### src/rtl/imem_boot_loader.sv
// imem_boot_loader: assembles a length-prefixed byte stream into little-endian words, writes them to IMEM, holds core in reset until loaded.
// Define IMEM_BOOT_LOADER_CHECKSUM_EN to require a trailing XOR checksum byte (CHECK state) before DONE.
module imem_boot_loader #(
  parameter int IMEM_DEPTH = 1024,
  parameter int ADDR_W     = 10
) (
  input  logic              clk,
  input  logic              rst,
  input  logic [7:0]        in_data,
  input  logic              in_valid,
  output logic              in_ready,
  input  logic              restart,
  output logic              imem_we,
  output logic [ADDR_W-1:0] imem_addr,
  output logic [31:0]       imem_wdata,
  output logic              core_rst,
  output logic              done,
  output logic              error
);
  typedef enum logic [2:0] {
    LEN_LO, LEN_HI, DATA, WRITE, DONE, ERROR
`ifdef IMEM_BOOT_LOADER_CHECKSUM_EN
    , CHECK
`endif
  } state_t;
`ifdef IMEM_BOOT_LOADER_CHECKSUM_EN
  localparam state_t FIN = CHECK;
`else
  localparam state_t FIN = DONE;
`endif
  localparam logic [15:0] DEPTH = 16'(IMEM_DEPTH);
  state_t state_q, state_d;
  logic [15:0] len_q, len_d, cnt_q, cnt_d;
  logic [1:0] idx_q, idx_d;
  logic [31:0] word_q, word_d;
  logic in_ready_q, in_ready_d, we_q, we_d, core_rst_q, core_rst_d, done_q, done_d, error_q, error_d;
  logic [ADDR_W-1:0] addr_q, addr_d;
  logic [31:0] wdata_q, wdata_d;
  logic xfer;
  logic [15:0] n_hi;
`ifdef IMEM_BOOT_LOADER_CHECKSUM_EN
  logic [7:0] csum_q, csum_d;
`endif
  assign xfer = in_valid & in_ready_q;
  assign n_hi = {in_data, len_q[7:0]};
  always_ff @(posedge clk or negedge rst)
    if (!rst) begin
      state_q    <= LEN_LO;
      len_q      <= '0;
      cnt_q      <= '0;
      idx_q      <= '0;
      word_q     <= '0;
      in_ready_q <= 1'b0;
      we_q       <= 1'b0;
      addr_q     <= '0;
      wdata_q    <= '0;
      core_rst_q <= 1'b1;
      done_q     <= 1'b0;
      error_q    <= 1'b0;
`ifdef IMEM_BOOT_LOADER_CHECKSUM_EN
      csum_q     <= '0;
`endif
    end else begin
      state_q    <= state_d;
      len_q      <= len_d;
      cnt_q      <= cnt_d;
      idx_q      <= idx_d;
      word_q     <= word_d;
      in_ready_q <= in_ready_d;
      we_q       <= we_d;
      addr_q     <= addr_d;
      wdata_q    <= wdata_d;
      core_rst_q <= core_rst_d;
      done_q     <= done_d;
      error_q    <= error_d;
`ifdef IMEM_BOOT_LOADER_CHECKSUM_EN
      csum_q     <= csum_d;
`endif
    end
  always_comb begin
    state_d = state_q;
    len_d   = len_q;
    cnt_d   = cnt_q;
    idx_d   = idx_q;
    word_d  = word_q;
`ifdef IMEM_BOOT_LOADER_CHECKSUM_EN
    csum_d  = csum_q;
`endif
    case (state_q)
      LEN_LO: if (xfer) begin
        len_d[7:0] = in_data;
        state_d    = LEN_HI;
      end
      LEN_HI: if (xfer) begin
        len_d[15:8] = in_data;
        state_d     = n_hi == 16'd0 ? FIN : n_hi > DEPTH ? ERROR : DATA;
      end
      DATA: if (xfer) begin
        word_d  = {in_data, word_q[31:8]};
        idx_d   = idx_q + 2'd1;
        state_d = idx_q == 2'd3 ? WRITE : DATA;
`ifdef IMEM_BOOT_LOADER_CHECKSUM_EN
        csum_d  = csum_q ^ in_data;
`endif
      end
      WRITE: begin
        cnt_d   = cnt_q + 16'd1;
        state_d = cnt_q + 16'd1 >= len_q ? FIN : DATA;
      end
`ifdef IMEM_BOOT_LOADER_CHECKSUM_EN
      CHECK: if (xfer) state_d = in_data == csum_q ? DONE : ERROR;
`endif
      DONE, ERROR: if (restart) begin
        state_d = LEN_LO;
        cnt_d   = '0;
`ifdef IMEM_BOOT_LOADER_CHECKSUM_EN
        csum_d  = '0;
`endif
      end
      default: state_d = LEN_LO;
    endcase
  end
  // Outputs are registered copies of next-state decodes, so they line up with state_q.
  always_comb begin
    in_ready_d = !(state_d inside {WRITE, DONE});
    we_d       = state_d == WRITE;
    addr_d     = state_d == WRITE ? cnt_q[ADDR_W-1:0] : state_d == LEN_LO ? '0 : addr_q;
    wdata_d    = state_d == WRITE ? word_d : wdata_q;
    core_rst_d = state_d != DONE;
    done_d     = state_d == DONE;
    error_d    = state_d == ERROR;
  end
  assign in_ready   = in_ready_q;
  assign imem_we    = we_q;
  assign imem_addr  = addr_q;
  assign imem_wdata = wdata_q;
  assign core_rst   = core_rst_q;
  assign done       = done_q;
  assign error      = error_q;
endmodule

### config.mk
export PLATFORM = asap7
export DESIGN_NAME = imem_boot_loader
export DESIGN_NICKNAME = d
export VERILOG_FILES = /design/src/rtl/imem_boot_loader.sv
export SDC_FILE = /design/constraint.sdc
export NUM_CORES = 1
export LEC_CHECK = 0
export ABC_AREA = 1
export BUFFER_PORTS_ARGS = -buffer_cell BUFx2_ASAP7_75t_R
export CAP_MARGIN = 20
export CORE_MARGIN = 1.2
export CORE_UTILIZATION = 30
export CORNER = TC
export DETAILED_ROUTE_END_ITERATION = 6
export SLEW_MARGIN = 20
export SYNTH_ARGS = -nofsm -noshare
export SYNTH_HDL_FRONTEND = slang
export SYNTH_SLANG_ARGS = --single-unit
### constraint.sdc
# times in ps, capacitances in fF
create_clock -name clk -period 565 [get_ports clk]
set_input_delay 0 -clock clk [delete_from_list [all_inputs] [get_ports clk]]
set_output_delay 0 -clock clk [all_outputs]
set_load 2 [all_outputs]
Yosys cells after proc, flatten, opt, wreduce, memory -nomap -nowiden

Index checks and enable logic that the tools add are counted.

Output and inout bits: 47
Input bits: 12
Register bits after elaboration: 116
Word-level logic and storage cells: 56

Magnitude comparators: 2
Eq/ne operators: 11
Add/subtract/negate cells: 2
Bitwise operators: 1
Multiplexer cells: 15
Reductions and logical operators: 12

Operators by type and width:

| operator                                              | number |
|---|---|
| two-way mux 32 bit                                    | 2 |
| case mux 16 bit (2 select lines)                      | 1 |
| two-way mux 3 bit                                     | 7 |
| two-way mux 10 bit                                    | 2 |
| adder 16 x 1 -> 16 bit (second input constant)        | 1 |
| greater-or-equal comparator 16 bit                    | 1 |
| > comparator 16 x 11 -> 1 bit (second input constant) | 1 |
| logical NOT 16 bit                                    | 1 |
| two-way mux 16 bit                                    | 1 |
| case mux 3 bit (5 select lines)                       | 1 |
| equality test 3 bit (second input constant)           | 4 |
| equality test 3 x 2 -> 1 bit (second input constant)  | 3 |
| AND reduction 2 bit                                   | 4 |
| logical NOT 3 bit                                     | 2 |
| nonzero test 2 bit                                    | 3 |
| equality test 3 x 1 -> 1 bit (second input constant)  | 1 |
| inequality test 3 bit (second input constant)         | 1 |
| adder 2 x 1 -> 2 bit (second input constant)          | 1 |
| equality test 2 bit (second input constant)           | 1 |
| inequality test 2 bit (second input constant)         | 1 |
| OR reduction 2 bit                                    | 1 |
| bitwise AND 1 bit                                     | 1 |
| logical NOT 1 bit                                     | 1 |
| two-way mux 1 bit                                     | 1 |

Logic depth before layout (Yosys ltp)

Gate-level depths: netlist of run 1.

Word-level depth: 8
Gate-level depth with buffers: 16
Depth with buffers taken out: 15

Worst setup path before layout of run 1

Ideal clock, no wire load.

Path type: register to register
From: reg cnt_q[3]
To: reg addr_q[0] (netlist: imem_addr[0])
Cell stages (with the launch flop): 15
Data required time: 537.0 ps
Period minus slack after synthesis: 417.4 ps
Buffers on the path: 0
Library setup time: 28.0 ps
Data arrival time: 389.4 ps
Path slack: 147.6 ps
Path through: DFFASRHQNx1 -> NOR2x2 -> NAND2x1 -> NOR2x2 -> NAND2x1 -> NAND2x1 -> AOI21x1 -> NOR2x1 -> NAND3x1 -> OAI21x1 -> AOI21x1 -> AOI21x1 -> NAND2x1 -> OAI21x1 -> OAI21x1

Word-level cells in the longest chain between the ends: 6
Elaborated cells on any way between the ends: 8
Those cells by class: 1 x add/sub; 1 x order compare; 1 x eq/ne; 3 x mux; 2 x reduce/logical

RTL lines:

| what                                                              | line | RTL |
|---|---|---|
| start, declared                                                   | 33   | `logic [15:0] len_q, len_d, cnt_q, cnt_d;` |
| start signal, assigned                                            | 66   | `cnt_q <= cnt_d;` |
| adder 16 x 1 -> 16 bit *                                          | 108  | `state_d = cnt_q + 16'd1 >= len_q ? FIN : DATA;` |
| greater-or-equal comparator 16 bit *                              | 108  |  |
| two-way mux 3 bit *                                               | 108  |  |
| case mux 3 bit (5 select lines) *                                 | 89   | `case (state_q)` |
| equality test 3 x 2 -> 1 bit or logical NOT 3 bit (tied branches) | 127  | `addr_d = state_d == WRITE ? cnt_q[ADDR_W-1:0] : state_d == LEN_LO ? '0 : addr_q;` |
| two-way mux 10 bit or nonzero test 2 bit (tied branches)          | -    |  |
| end signal, assigned                                              | 71   | `addr_q <= addr_d;` |
| end, declared                                                     | 37   | `logic [ADDR_W-1:0] addr_q, addr_d;` |

Mark *: on every way between the ends. The rest lies on a longest branch, timed or not.
A chain may end at the register's enable or synchronous reset.

Worst setup path in the final report of run 1

From: reg cnt_q[5]
To: reg addr_q[8] (netlist: imem_addr[8])

The elaborated chain is that of the path after synthesis.

==> results.tsv, run 1 <==
stage	metric	value	unit
global_route	grt_max_degree	66	
power	pwr_density_cell	6760	nW/um2
setup_path	crit_arrival	522	ps
finish	instances_no_fill	995	
clock_tree	htree_levels	4	
drt	finalWirelength	1840	um
placement	dp_hpwl	1270	um
finish	diodes	0	
setup_path	crit_path_frequent_cell	NAND2x1	
global_route	grt_pass1_vias	5535	
clock_tree	insertion_delay	85	ps
power	p_clk_share	36.7	%
power	worst_ir_drop_vdd	2.41	mV
finish	fill_cells	1427	
power	intPower	0.467	mW
global_route	grt_pass1_wl	2890	um
drt	vias	6063	
setup_path	crit_path_start	cnt_q[5]	
sta	skew	5.77	ps
logic_synthesis	synth_area_leaders	DFFASRHQNx1, AO21x1, NOR2x1	
logic_synthesis	netlist_area	88.5	um2
logic_synthesis	netlist.area_leader.share	49.7	%
floorplanning	core_area	291	um2
drt	wl_m3	928	um
finish	drive_above_1_share	23.7	%
sta	fin_ws	104	ps
sta	rsz0062_at_grt	no	
setup_path	worst_path_max_delay_cell	DFFASRHQNx1	
floorplanning	rows	63	
setup_path	r2r-end	imem_addr[8]	
sta	holdWs	0.469	ps
floorplanning	start_util	30.4	%
clock_tree	cts_buffers	17	
setup_path	slowest_delay	79	ps
sta	worst_pin_slew	188	ps
drt	ant_nets	0	
power	netSwitchingPower	0.280	mW
placement	placed_cells_incl_taps	913	
drt	first_iter_violations	178	
logic_synthesis	yosysUniqueCellTypes	30	
global_route	grt-ovfl-total	0	
logic_synthesis	synth.avg_cell_area	0.140	um2
sta	period_share	81.6	%
finish	design_area	110	um2
finish	nets	868	
logic_synthesis	yosys.area.top_type	DFFASRHQNx1	
finish	areaGrowthSynthToFinish	24.8	%
setup_path	worstSetupPathType	reg -> reg	
finish	final_util	37.9	%
placement	place_congestion	0.542	
drt	drtPass1Iterations	3	
worst_hold_path	hold_class	in -> async	
sta	slew_violations	0	
power	p_leak	84.0	nW
power	power	0.747	mW
drt	route.detailed.drc	0	
drt	wl_m2	736	um
setup_path	required	627	ps
power	combPwrFrac	26.5	%
setup_path	crit_chain	NOR2x1 -> NAND2x1 -> NOR2x2 -> NAND2x1 -> NAND2x1 -> INVx1 -> NAND2x1 -> AOI21x1 -> AOI21x1 -> OAI21x1 -> AOI21x1 -> AOI21x1 -> NAND2x1 -> OAI21x1 -> OAI21x1	
outcome	outcome	finished, final reports clean	
floorplanning	die_h	19.6	um
setup_path	cp.buffers_inverters	1	
sta	min_period	461	ps
drt	wl_m4	125	um
clock_tree	clock_path_buffers	2	
power	p_seq_share	36.7	%
floorplanning	die_x	19.6	um
placement	dpl_cell_area	100	um2
placement	pre_cts_ws	104	ps
logic_synthesis	synth-seq-area-share	49.7	%
setup_path	cp-endpoint	imem_addr[8]	
floorplanning	dieArea	383	um2
logic_synthesis	postSynthCellCount	631	
drt	routed.top_layer	M5	
sta	fin_tns_setup	0	ps
setup_path	critPathMaxFanout	10	
drt	wl_per_cell	1.85	um
setup_path	regToRegSetupSlack	104	ps
setup_path	r2r_cells	15	
logic_synthesis	ys_warn_count	1	
setup_path	rr_startpoint	cnt_q[5]	
clock_tree	cts_root_buffer	BUFx4	
setup_path	end_kind	flip-flop	
setup_path	cp-start-kind	flip-flop	
placement	portBuffers	58	
sta	fmaxAchievable	2170	MHz
setup_path	worst-path-stages	15	
clock_tree	cts_tree	built	
sta	slew_headroom	41.3	%
floorplanning	io_pins	59	
sta	timing.final.hold_violations	0	
logic_synthesis	ys_ff_latch	116	
setup_path	crit_family	simple AND/OR/NAND/NOR gates	
power	swShare	37.5	%
drt	vias_per_cell	6.09	
clock_tree	clkSlewWorstSetupHoldPaths	16	ps
clock_tree	cts_sinks	116	
global_route	grtUsageTotal	5.91	%
job	max_cap_viol_count	0	
sta	setup_viol	0	
-- cells in the final DEF (no fill, tap or decap), types with 5 or more instances in the layout --
master        synthesis  final
NOR2x1               77     77
BUFx3                 0      6
NAND2x1              43     43
INVx1               129    129
CKINVDCx6p67          0      5
BUFx2                21    107
XOR2x2                9      9
AO21x1               81     81
NOR2x2                5      5
AND3x1                5      5
AND2x2                8      8
AO32x1                9      9
NAND3x1              11     11
AOI21x1              25     25
DFFASRHQNx1         116    116
OAI21x1              32     32
NOR3x1                6      6
TIEHIx1               1    116
OA21x2               33     33
BUFx10                0     16
-- what timing repair did --
action	CTS	global route
endpoints found under the hold margin	80	0
resized for setup	0	0
hold buffers	50	0
setup buffers	0	0
-- synth_stat cells (all sizes together) --
master / instances
INV: 130
DFFASRHQN: 116
NOR2: 82
AO21: 81
NAND2: 45
OA21: 33
OAI21: 32
AOI21: 25
BUF: 23
NAND3: 12
XOR2: 10
AO32: 9
AND2: 8
NOR3: 6
AND3: 5
AO22: 3
AND4: 2
OAI22: 2
OR4: 2
AND5: 1
AOI22: 1
OR2: 1
OR3: 1
TIEHI: 1
-- cells by family after synthesis --
| group | Yosys count | share of synthesized area, % |
|---|---|---|
| AO/OA/AOI/OAI | 186 | 21.4 |
| AND/OR/NAND/NOR | 165 | 18.5 |
| buffers and inverters | 153 | 8.50 |
| flip-flops | 116 | 49.7 |
| XOR/XNOR | 10 | 1.83 |
| other | 1 | 0.0494 |
-- metal layers --
metal  global-route usage [%]  vias to the layer above
M4                       1.80                       42
M6                          0                        0
M1                          -                     2327
M3                       11.9                      233
M7                          0                        -
M2                       13.4                     3461
M5                       1.71                        0
-- worst reg2reg max path, stage by stage (launching register included) --
cell	delay, ps
DFFASRHQNx1	79
NOR2x1	37
NAND2x1	27
NOR2x2	27
NAND2x1	31
NAND2x1	22
INVx1	20
NAND2x1	18
AOI21x1	18
AOI21x1	19
OAI21x1	15
AOI21x1	19
AOI21x1	15
NAND2x1	25
OAI21x1	42
OAI21x1	26
-- state kept, by name (all words and copies together) (netlist names), 2 cells and up --
register and flops:
imem_addr 10, len_q 16, cnt_q 16, state_q 3, word_q 32, imem_wdata 32, idx_q 2
-- worst min path at each step --
stage	endpoint	slack [ps]	depth (start not counted)
2_1_floorplan	core_rst	-27	0
3_3_place_gp	cnt_q[0]	24	1
3_5_place_dp	cnt_q[0]	25	1
6_report	len_q[6]	0.5	5
4_1_cts	len_q[11]	4	3
5_1_grt	len_q[13]	7	3
-- final cells by class --
type                            instances  area [um2]  area share [%]
Clock buffer                           17        3.37            3.05
Clock inverter                         15        3.19            2.89
Inverter                              130        5.70            5.16
Multi-Input combinational cell        361        37.0            33.5
Sequential cell                       116        44.0            39.8
Tap cell                              126        3.67            3.33
Tie cell                              116        5.07            4.59
Timing Repair Buffer                  114        8.47            7.67
-- power by group through the flow --
stage          combinational, mW  clock, mW  sequential [mW]
2_1_floorplan              0.157          0            0.272
5_1_grt                    0.210      0.287            0.277
3_3_place_gp               0.180          0            0.280
4_1_cts                    0.199      0.278            0.275
6_report                   0.198      0.274            0.274
3_5_place_dp               0.181          0            0.280
(Power assumes the default switching activity.)
==> run 2: changes to the inputs <==
==> constraint.sdc (replaced) <==
# times in ps, capacitances in fF
create_clock -name clk -period 445 [get_ports clk]
set_input_delay 0 -clock clk [delete_from_list [all_inputs] [get_ports clk]]
set_output_delay 0 -clock clk [all_outputs]
set_load 2 [all_outputs]
==> run 2 against run 1 <==
  * Worst setup slack worse by 76 ps
  * Sequential share of layout area down 0.71 points
  * Critical endpoint unchanged
  * Sequential power increased by 26%
  * Largest power group is now clock
  * Non-clock buffer count increased by 26
==> results.tsv, run 2 (synthesis results as in run 1) <==
stage	metric	value	unit	change
global_route	grt-ovfl-total	0		unchanged
worst_hold_path	hold_path.startpoint	in_valid		
setup_path	rr_startpoint	cnt_q[1]		was cnt_q[5]
global_route	grt_pass1_wl	2940	um	was 2890 um
drt	route.detailed.drc	0		unchanged
finish	areaGrowthSynthToFinish	27.0	%	was 24.8%
finish	nets	894		was 868
drt	drtPass1Iterations	3		unchanged
drt	ant_nets	0		unchanged
clock_tree	htree_levels	4		unchanged
placement	portBuffers	58		unchanged
sta	skew	5.46	ps	was 5.77 ps
clock_tree	clkSlewWorstSetupHoldPaths	16	ps	about the same
drt	finalWirelength	1810	um	was 1840 um
sta	min_period	417	ps	was 461 ps
floorplanning	start_util	30.4	%	unchanged
power	pwr_density_cell	8630	nW/um2	was 6760 nW/um2
floorplanning	io_pins	59		unchanged
sta	holdWs	3.74	ps	was 0.469 ps
sta	worst_pin_slew	165	ps	was 188 ps
worst_hold_path	worstHoldPathCells	6		
global_route	grt_max_degree	66		unchanged
clock_tree	cts_buffers	17		unchanged
setup_path	required	508	ps	was 627 ps
job	max_cap_viol_count	0		unchanged
sta	fmaxAchievable	2400	MHz	was 2170 MHz
clock_tree	cts_tree	built		unchanged
drt	vias	6025		was 6063
setup_path	r2r-end	imem_addr[8]		unchanged
setup_path	crit_arrival	479	ps	was 522 ps
floorplanning	die_x	19.6	um	unchanged
drt	wl_per_cell	1.78	um	was 1.85 um
finish	drive_above_1_share	25.9	%	was 23.7%
clock_tree	insertion_delay	84	ps	was 85 ps
setup_path	regToRegSetupSlack	28	ps	was 104 ps
finish	diodes	0		unchanged
placement	dp_hpwl	1280	um	was 1270 um
floorplanning	core_area	291	um2	unchanged
setup_path	end_kind	flip-flop		unchanged
sta	slew_headroom	48.5	%	was 41.3%
clock_tree	cts_sinks	116		unchanged
floorplanning	rows	63		unchanged
finish	layout_commonest_cell	INVx1		unchanged
power	p_leak	88.2	nW	was 84.0 nW
sta	setup_viol	0		unchanged
clock_tree	clock_path_buffers	2		unchanged
placement	place_congestion	0.519		was 0.542
sta	rsz0062_at_grt	no		unchanged
global_route	grtUsageTotal	5.97	%	was 5.91%
setup_path	cp-start-kind	flip-flop		unchanged
floorplanning	dieArea	383	um2	unchanged
worst_hold_path	hold_class	in -> reg		was in -> async
drt	first_iter_violations	107		was 178
sta	slew_violations	0		unchanged
finish	fill_cells	1452		was 1427
global_route	grt_pass1_vias	5672		was 5535
clock_tree	cts_root_buffer	BUFx4		unchanged
sta	timing.final.hold_violations	0		unchanged
finish	layout_common_cells	INVx1, DFFASRHQNx1, TIEHIx1		unchanged
setup_path	worstSetupPathType	reg -> reg		unchanged
finish	design_area	112	um2	was 110 um2
placement	dpl_cell_area	102	um2	was 100 um2
finish	final_util	38.6	%	was 37.9%
sta	fin_tns_setup	0	ps	unchanged
outcome	outcome	finished, final reports clean		unchanged
setup_path	critPathMaxFanout	10		unchanged
sta	period_share	93.6	%	was 81.6%
power	worst_ir_drop_vdd	3.04	mV	was 2.41 mV
setup_path	r2r_cells	14		was 15
drt	vias_per_cell	5.90		was 6.09
worst_hold_path	hold_end	idx_q[1]		
floorplanning	die_h	19.6	um	unchanged
## run 2: cell types whose count changed in the layout (fill, tap and decap cells not counted)
cell,delta
BUFx2,+8
BUFx3,+14
BUFx6f,+2
BUFx8,+2
CKINVDCx5p33,+1
CKINVDCx6p67,-3
INVx3,+1
INVx4,-1
INVx8,+2
## run 2: power by group
| group | total [mW] | switching, mW | internal [mW] |
|---|---|---|---|
| registers | 0.346 | 0.0409 | 0.305 |
| logic | 0.278 | 0.151 | 0.126 |
| clock network | 0.347 | 0.167 | 0.180 |
| total | 0.971 | 0.359 | 0.612 |
## run 2: per-layer routing
metal	wire (um)	up-vias	GRT usage (%)
M1	-	2379	-
M2	741	3368	13.7
M3	922	234	12.2
M4	106	44	1.80
M5	44	0	1.51
M6	0	0	0
M7	0	-	0
## run 2: per-stage QoR
stage          power [mW]  cells  worst slack (ps)
2_1_floorplan       0.544    746              27.6
3_3_place_gp        0.586    928              21.3
3_5_place_dp        0.588    928              16.1
4_1_cts             0.969   1020              14.9
5_1_grt              1.01   1021              6.25
6_report            0.971   1021              28.4
## run 2: what timing repair did
item	4_1_cts	5_1_grt
hold endpoints to repair	106	0
hold buffers	60	0
setup buffers	0	1
setup endpoints to repair	0	10
## run 2: worst max-delay path: stages (launching register included)
cell	delay (ps)
DFFASRHQNx1	81
NOR3x1	35
NAND2x1	25
NOR2x1	28
NAND3x1	29
NAND2x1	33
AOI21x1	15
OAI21x1	20
NOR2x1	17
AOI21x1	18
AOI21x1	15
NAND2x1	21
OAI21x1	14
BUFx6f	25
OAI21x1	14
## run 2: layout make-up
| type | instances | area (um2) | area share [%] |
|---|---|---|---|
| tap | 126 | 3.67 | 3.27 |
| multi-input combinational | 361 | 37.0 | 32.9 |
| sequential | 116 | 44.0 | 39.1 |
| inverter | 130 | 5.70 | 5.07 |
| tie | 116 | 5.07 | 4.51 |
| clock inverter | 15 | 2.74 | 2.44 |
| clock buffer | 17 | 3.37 | 3.00 |
| timing repair buffer | 140 | 10.9 | 9.71 |
## run 2: how the worst max path moves through the flow
stage / startpoint / end / slack (ps) / cells past startpoint
floorplan: cnt_q[3] / imem_addr[0] / 28 / 14
detailed placement: cnt_q[3] / imem_addr[6] / 16 / 14
global route: cnt_q[1] / imem_addr[7] / 6 / 14
finish: cnt_q[1] / imem_addr[8] / 28 / 14
CTS: cnt_q[3] / imem_addr[6] / 15 / 14
global placement: cnt_q[1] / imem_addr[6] / 21 / 13
==> run 3: changes to the inputs <==
--- a/config.mk
+++ b/config.mk
@@ -12,6 +12,7 @@
 export CORE_UTILIZATION = 30
 export CORNER = TC
 export DETAILED_ROUTE_END_ITERATION = 6
+export HOLD_SLACK_MARGIN = 12.0
 export SLEW_MARGIN = 20
 export SYNTH_ARGS = -nofsm -noshare
 export SYNTH_HDL_FRONTEND = slang
==> run 3 against run 2 <==
  * Clock-buffer cell count is the same
  * Critical path depth is the same
  * Maximum frequency is essentially flat
  * Register-to-register slack is essentially flat
  * Clock power is essentially flat
  * Critical endpoint is now imem_addr[1]
  * Largest cell class unchanged
  * Highest routed layer unchanged
==> results.tsv, run 3 (synthesis results as in run 1) <==
stage	metric	value	unit	change
sta	fin_tns_setup	0	ps	unchanged
clock_tree	cts_buffers	17		unchanged
power	p_seq_share	35.7	%	about the same
global_route	grt_busiest_layer	M2		unchanged
setup_path	critPathMaxFanout	10		unchanged
sta	period_share	93.7	%	was 93.6%
finish	nets	896		was 894
global_route	grt_pass1_wl	2940	um	about the same
sta	min_period	417	ps	about the same
drt	drtPass1Iterations	5		was 3
global_route	grtUsagem3	12.2	%	about the same
setup_path	end_kind	flip-flop		unchanged
power	swShare	37.0	%	about the same
power	combPwrFrac	28.6	%	about the same
floorplanning	dieArea	383	um2	unchanged
global_route	grtUsageTotal	5.98	%	was 5.97%
setup_path	worstSetupPathType	reg -> reg		unchanged
power	netSwitchingPower	0.359	mW	about the same
job	max_cap_viol_count	0		unchanged
floorplanning	die_h	19.6	um	unchanged
finish	instances_no_fill	1023		was 1021
global_route	grt_max_degree	66		unchanged
sta	fmaxAchievable	2400	MHz	about the same
sta	holdWs	17.1	ps	was 3.74 ps
power	worst_ir_drop_vdd	3.04	mV	about the same
clock_tree	cts_root_buffer	BUFx4		unchanged
finish	diodes	0		unchanged
drt	finalWirelength	1830	um	was 1810 um
global_route	grt-ovfl-total	0		unchanged
sta	skew	5.45	ps	was 5.46 ps
clock_tree	cts_sinks	116		unchanged
global_route	gr-usage-m4	1.80	%	unchanged
setup_path	required	507	ps	was 508 ps
placement	place_congestion	0.519		unchanged
outcome	outcome	finished, final reports clean		unchanged
clock_tree	clkSlewWorstSetupHoldPaths	16	ps	about the same
floorplanning	start_util	30.4	%	unchanged
drt	vias	6033		was 6025
floorplanning	rows	63		unchanged
power	p_leak	88.3	nW	was 88.2 nW
finish	layout_commonest_cell	INVx1		unchanged
sta	timing.final.hold_violations	0		unchanged
sta	slew_violations	0		unchanged
floorplanning	io_pins	59		unchanged
drt	first_iter_violations	127		was 107
global_route	grt_pass1_vias	5701		was 5672
sta	worst_pin_slew	166	ps	was 165 ps
clock_tree	clock_path_buffers	2		unchanged
drt	route.detailed.drc	0		unchanged
power	p_clk_share	35.7	%	about the same
drt	vias_per_cell	5.90		about the same
sta	setup_viol	0		unchanged
setup_path	r2r_cells	14		unchanged
setup_path	crit_arrival	479	ps	about the same
finish	areaGrowthSynthToFinish	27.1	%	was 27.0%
drt	wl_per_cell	1.78	um	about the same
setup_path	cp-start-kind	flip-flop		unchanged
clock_tree	cts_tree	built		unchanged
power	intPower	0.612	mW	about the same
worst_hold_path	worstHoldPathCells	8		was 6
floorplanning	die_x	19.6	um	unchanged
sta	rsz0062_at_grt	no		unchanged
power	pwr_density_cell	8630	nW/um2	about the same
drt	ant_nets	0		unchanged
floorplanning	core_area	291	um2	unchanged
worst_hold_path	hold_class	in -> reg		unchanged
sta	slew_headroom	48.1	%	was 48.5%
placement	placed_cells_incl_taps	928		unchanged
placement	portBuffers	58		unchanged
global_route	grt_use_m2	13.7	%	about the same
finish	final_util	38.6	%	about the same
finish	layout_common_cells	INVx1, BUFx2, DFFASRHQNx1, TIEHIx1, AO21x1		was INVx1, DFFASRHQNx1, TIEHIx1
finish	drive_above_1_share	26.1	%	was 25.9%
clock_tree	insertion_delay	84	ps	about the same
placement	dp_hpwl	1280	um	unchanged
clock_tree	htree_levels	4		unchanged
run 3: routing by layer:
metal	wire length [um]	part of all wire, %
M3	927	51
M7	0	0
M6	0	0
M4	103	5.6
M2	751	41
M5	42	2.3
run 3: path summary, 6_finish.rpt:
kind	start	to	slack, ps
min in group asynchronous	rst	imem_wdata[24]	23
max	cnt_q[1]	imem_addr[1]	28
max reg2reg	cnt_q[1]	imem_addr[1]	28
max in group asynchronous	rst	core_rst	344
min	restart	state_q[2]	17
min reg2reg	imem_addr[2]	imem_addr[2]	56
run 3: metrics by stage:
stage	power [mW]	setup slack, ps	instance area (um2)
2_1_floorplan	0.544	27.6	93.5
3_3_place_gp	0.586	21.3	102
3_5_place_dp	0.588	16.1	102
4_1_cts	0.969	14.9	112
5_1_grt	1.01	6.25	112
6_report	0.971	28.0	112
run 3: cell type report:
cell class | instances | area [um2]
clock buffer | 17 | 3.37
clock inverter | 15 | 2.74
fill | 1455 | 179
inverter | 130 | 5.70
multi-input combinational | 361 | 37.0
sequential | 116 | 44.0
tap | 126 | 3.67
tie | 116 | 5.07
timing repair buffer | 142 | 11.0
run 3: what timing repair did:
action / 4_1_cts / 5_1_grt
setup buffers: 0 / 1
setup endpoints to repair: 0 / 10
endpoints found under the hold margin: 108 / 0
hold buffers: 62 / 0
run 3: power by group through the flow:
stage,Sequential [mW],Clock [mW],Combinational (mW)
final,0.346,0.347,0.278
after global placement,0.353,0,0.233
after CTS,0.346,0.350,0.272
after floorplan,0.345,0,0.199
after global routing,0.349,0.362,0.295
after detailed placement,0.352,0,0.235
run 3: critical path, stage by stage, from the launching register on:
cell and delay [ps]:
DFFASRHQNx1 81, NOR3x1 36, NAND2x1 25, NOR2x1 28, NAND3x1 29, NAND2x1 33
AOI21x1 15, OAI21x1 20, NOR2x1 17, AOI21x1 18, AOI21x1 15, NAND2x1 21
OAI21x1 14, BUFx6f 25, OAI21x1 14
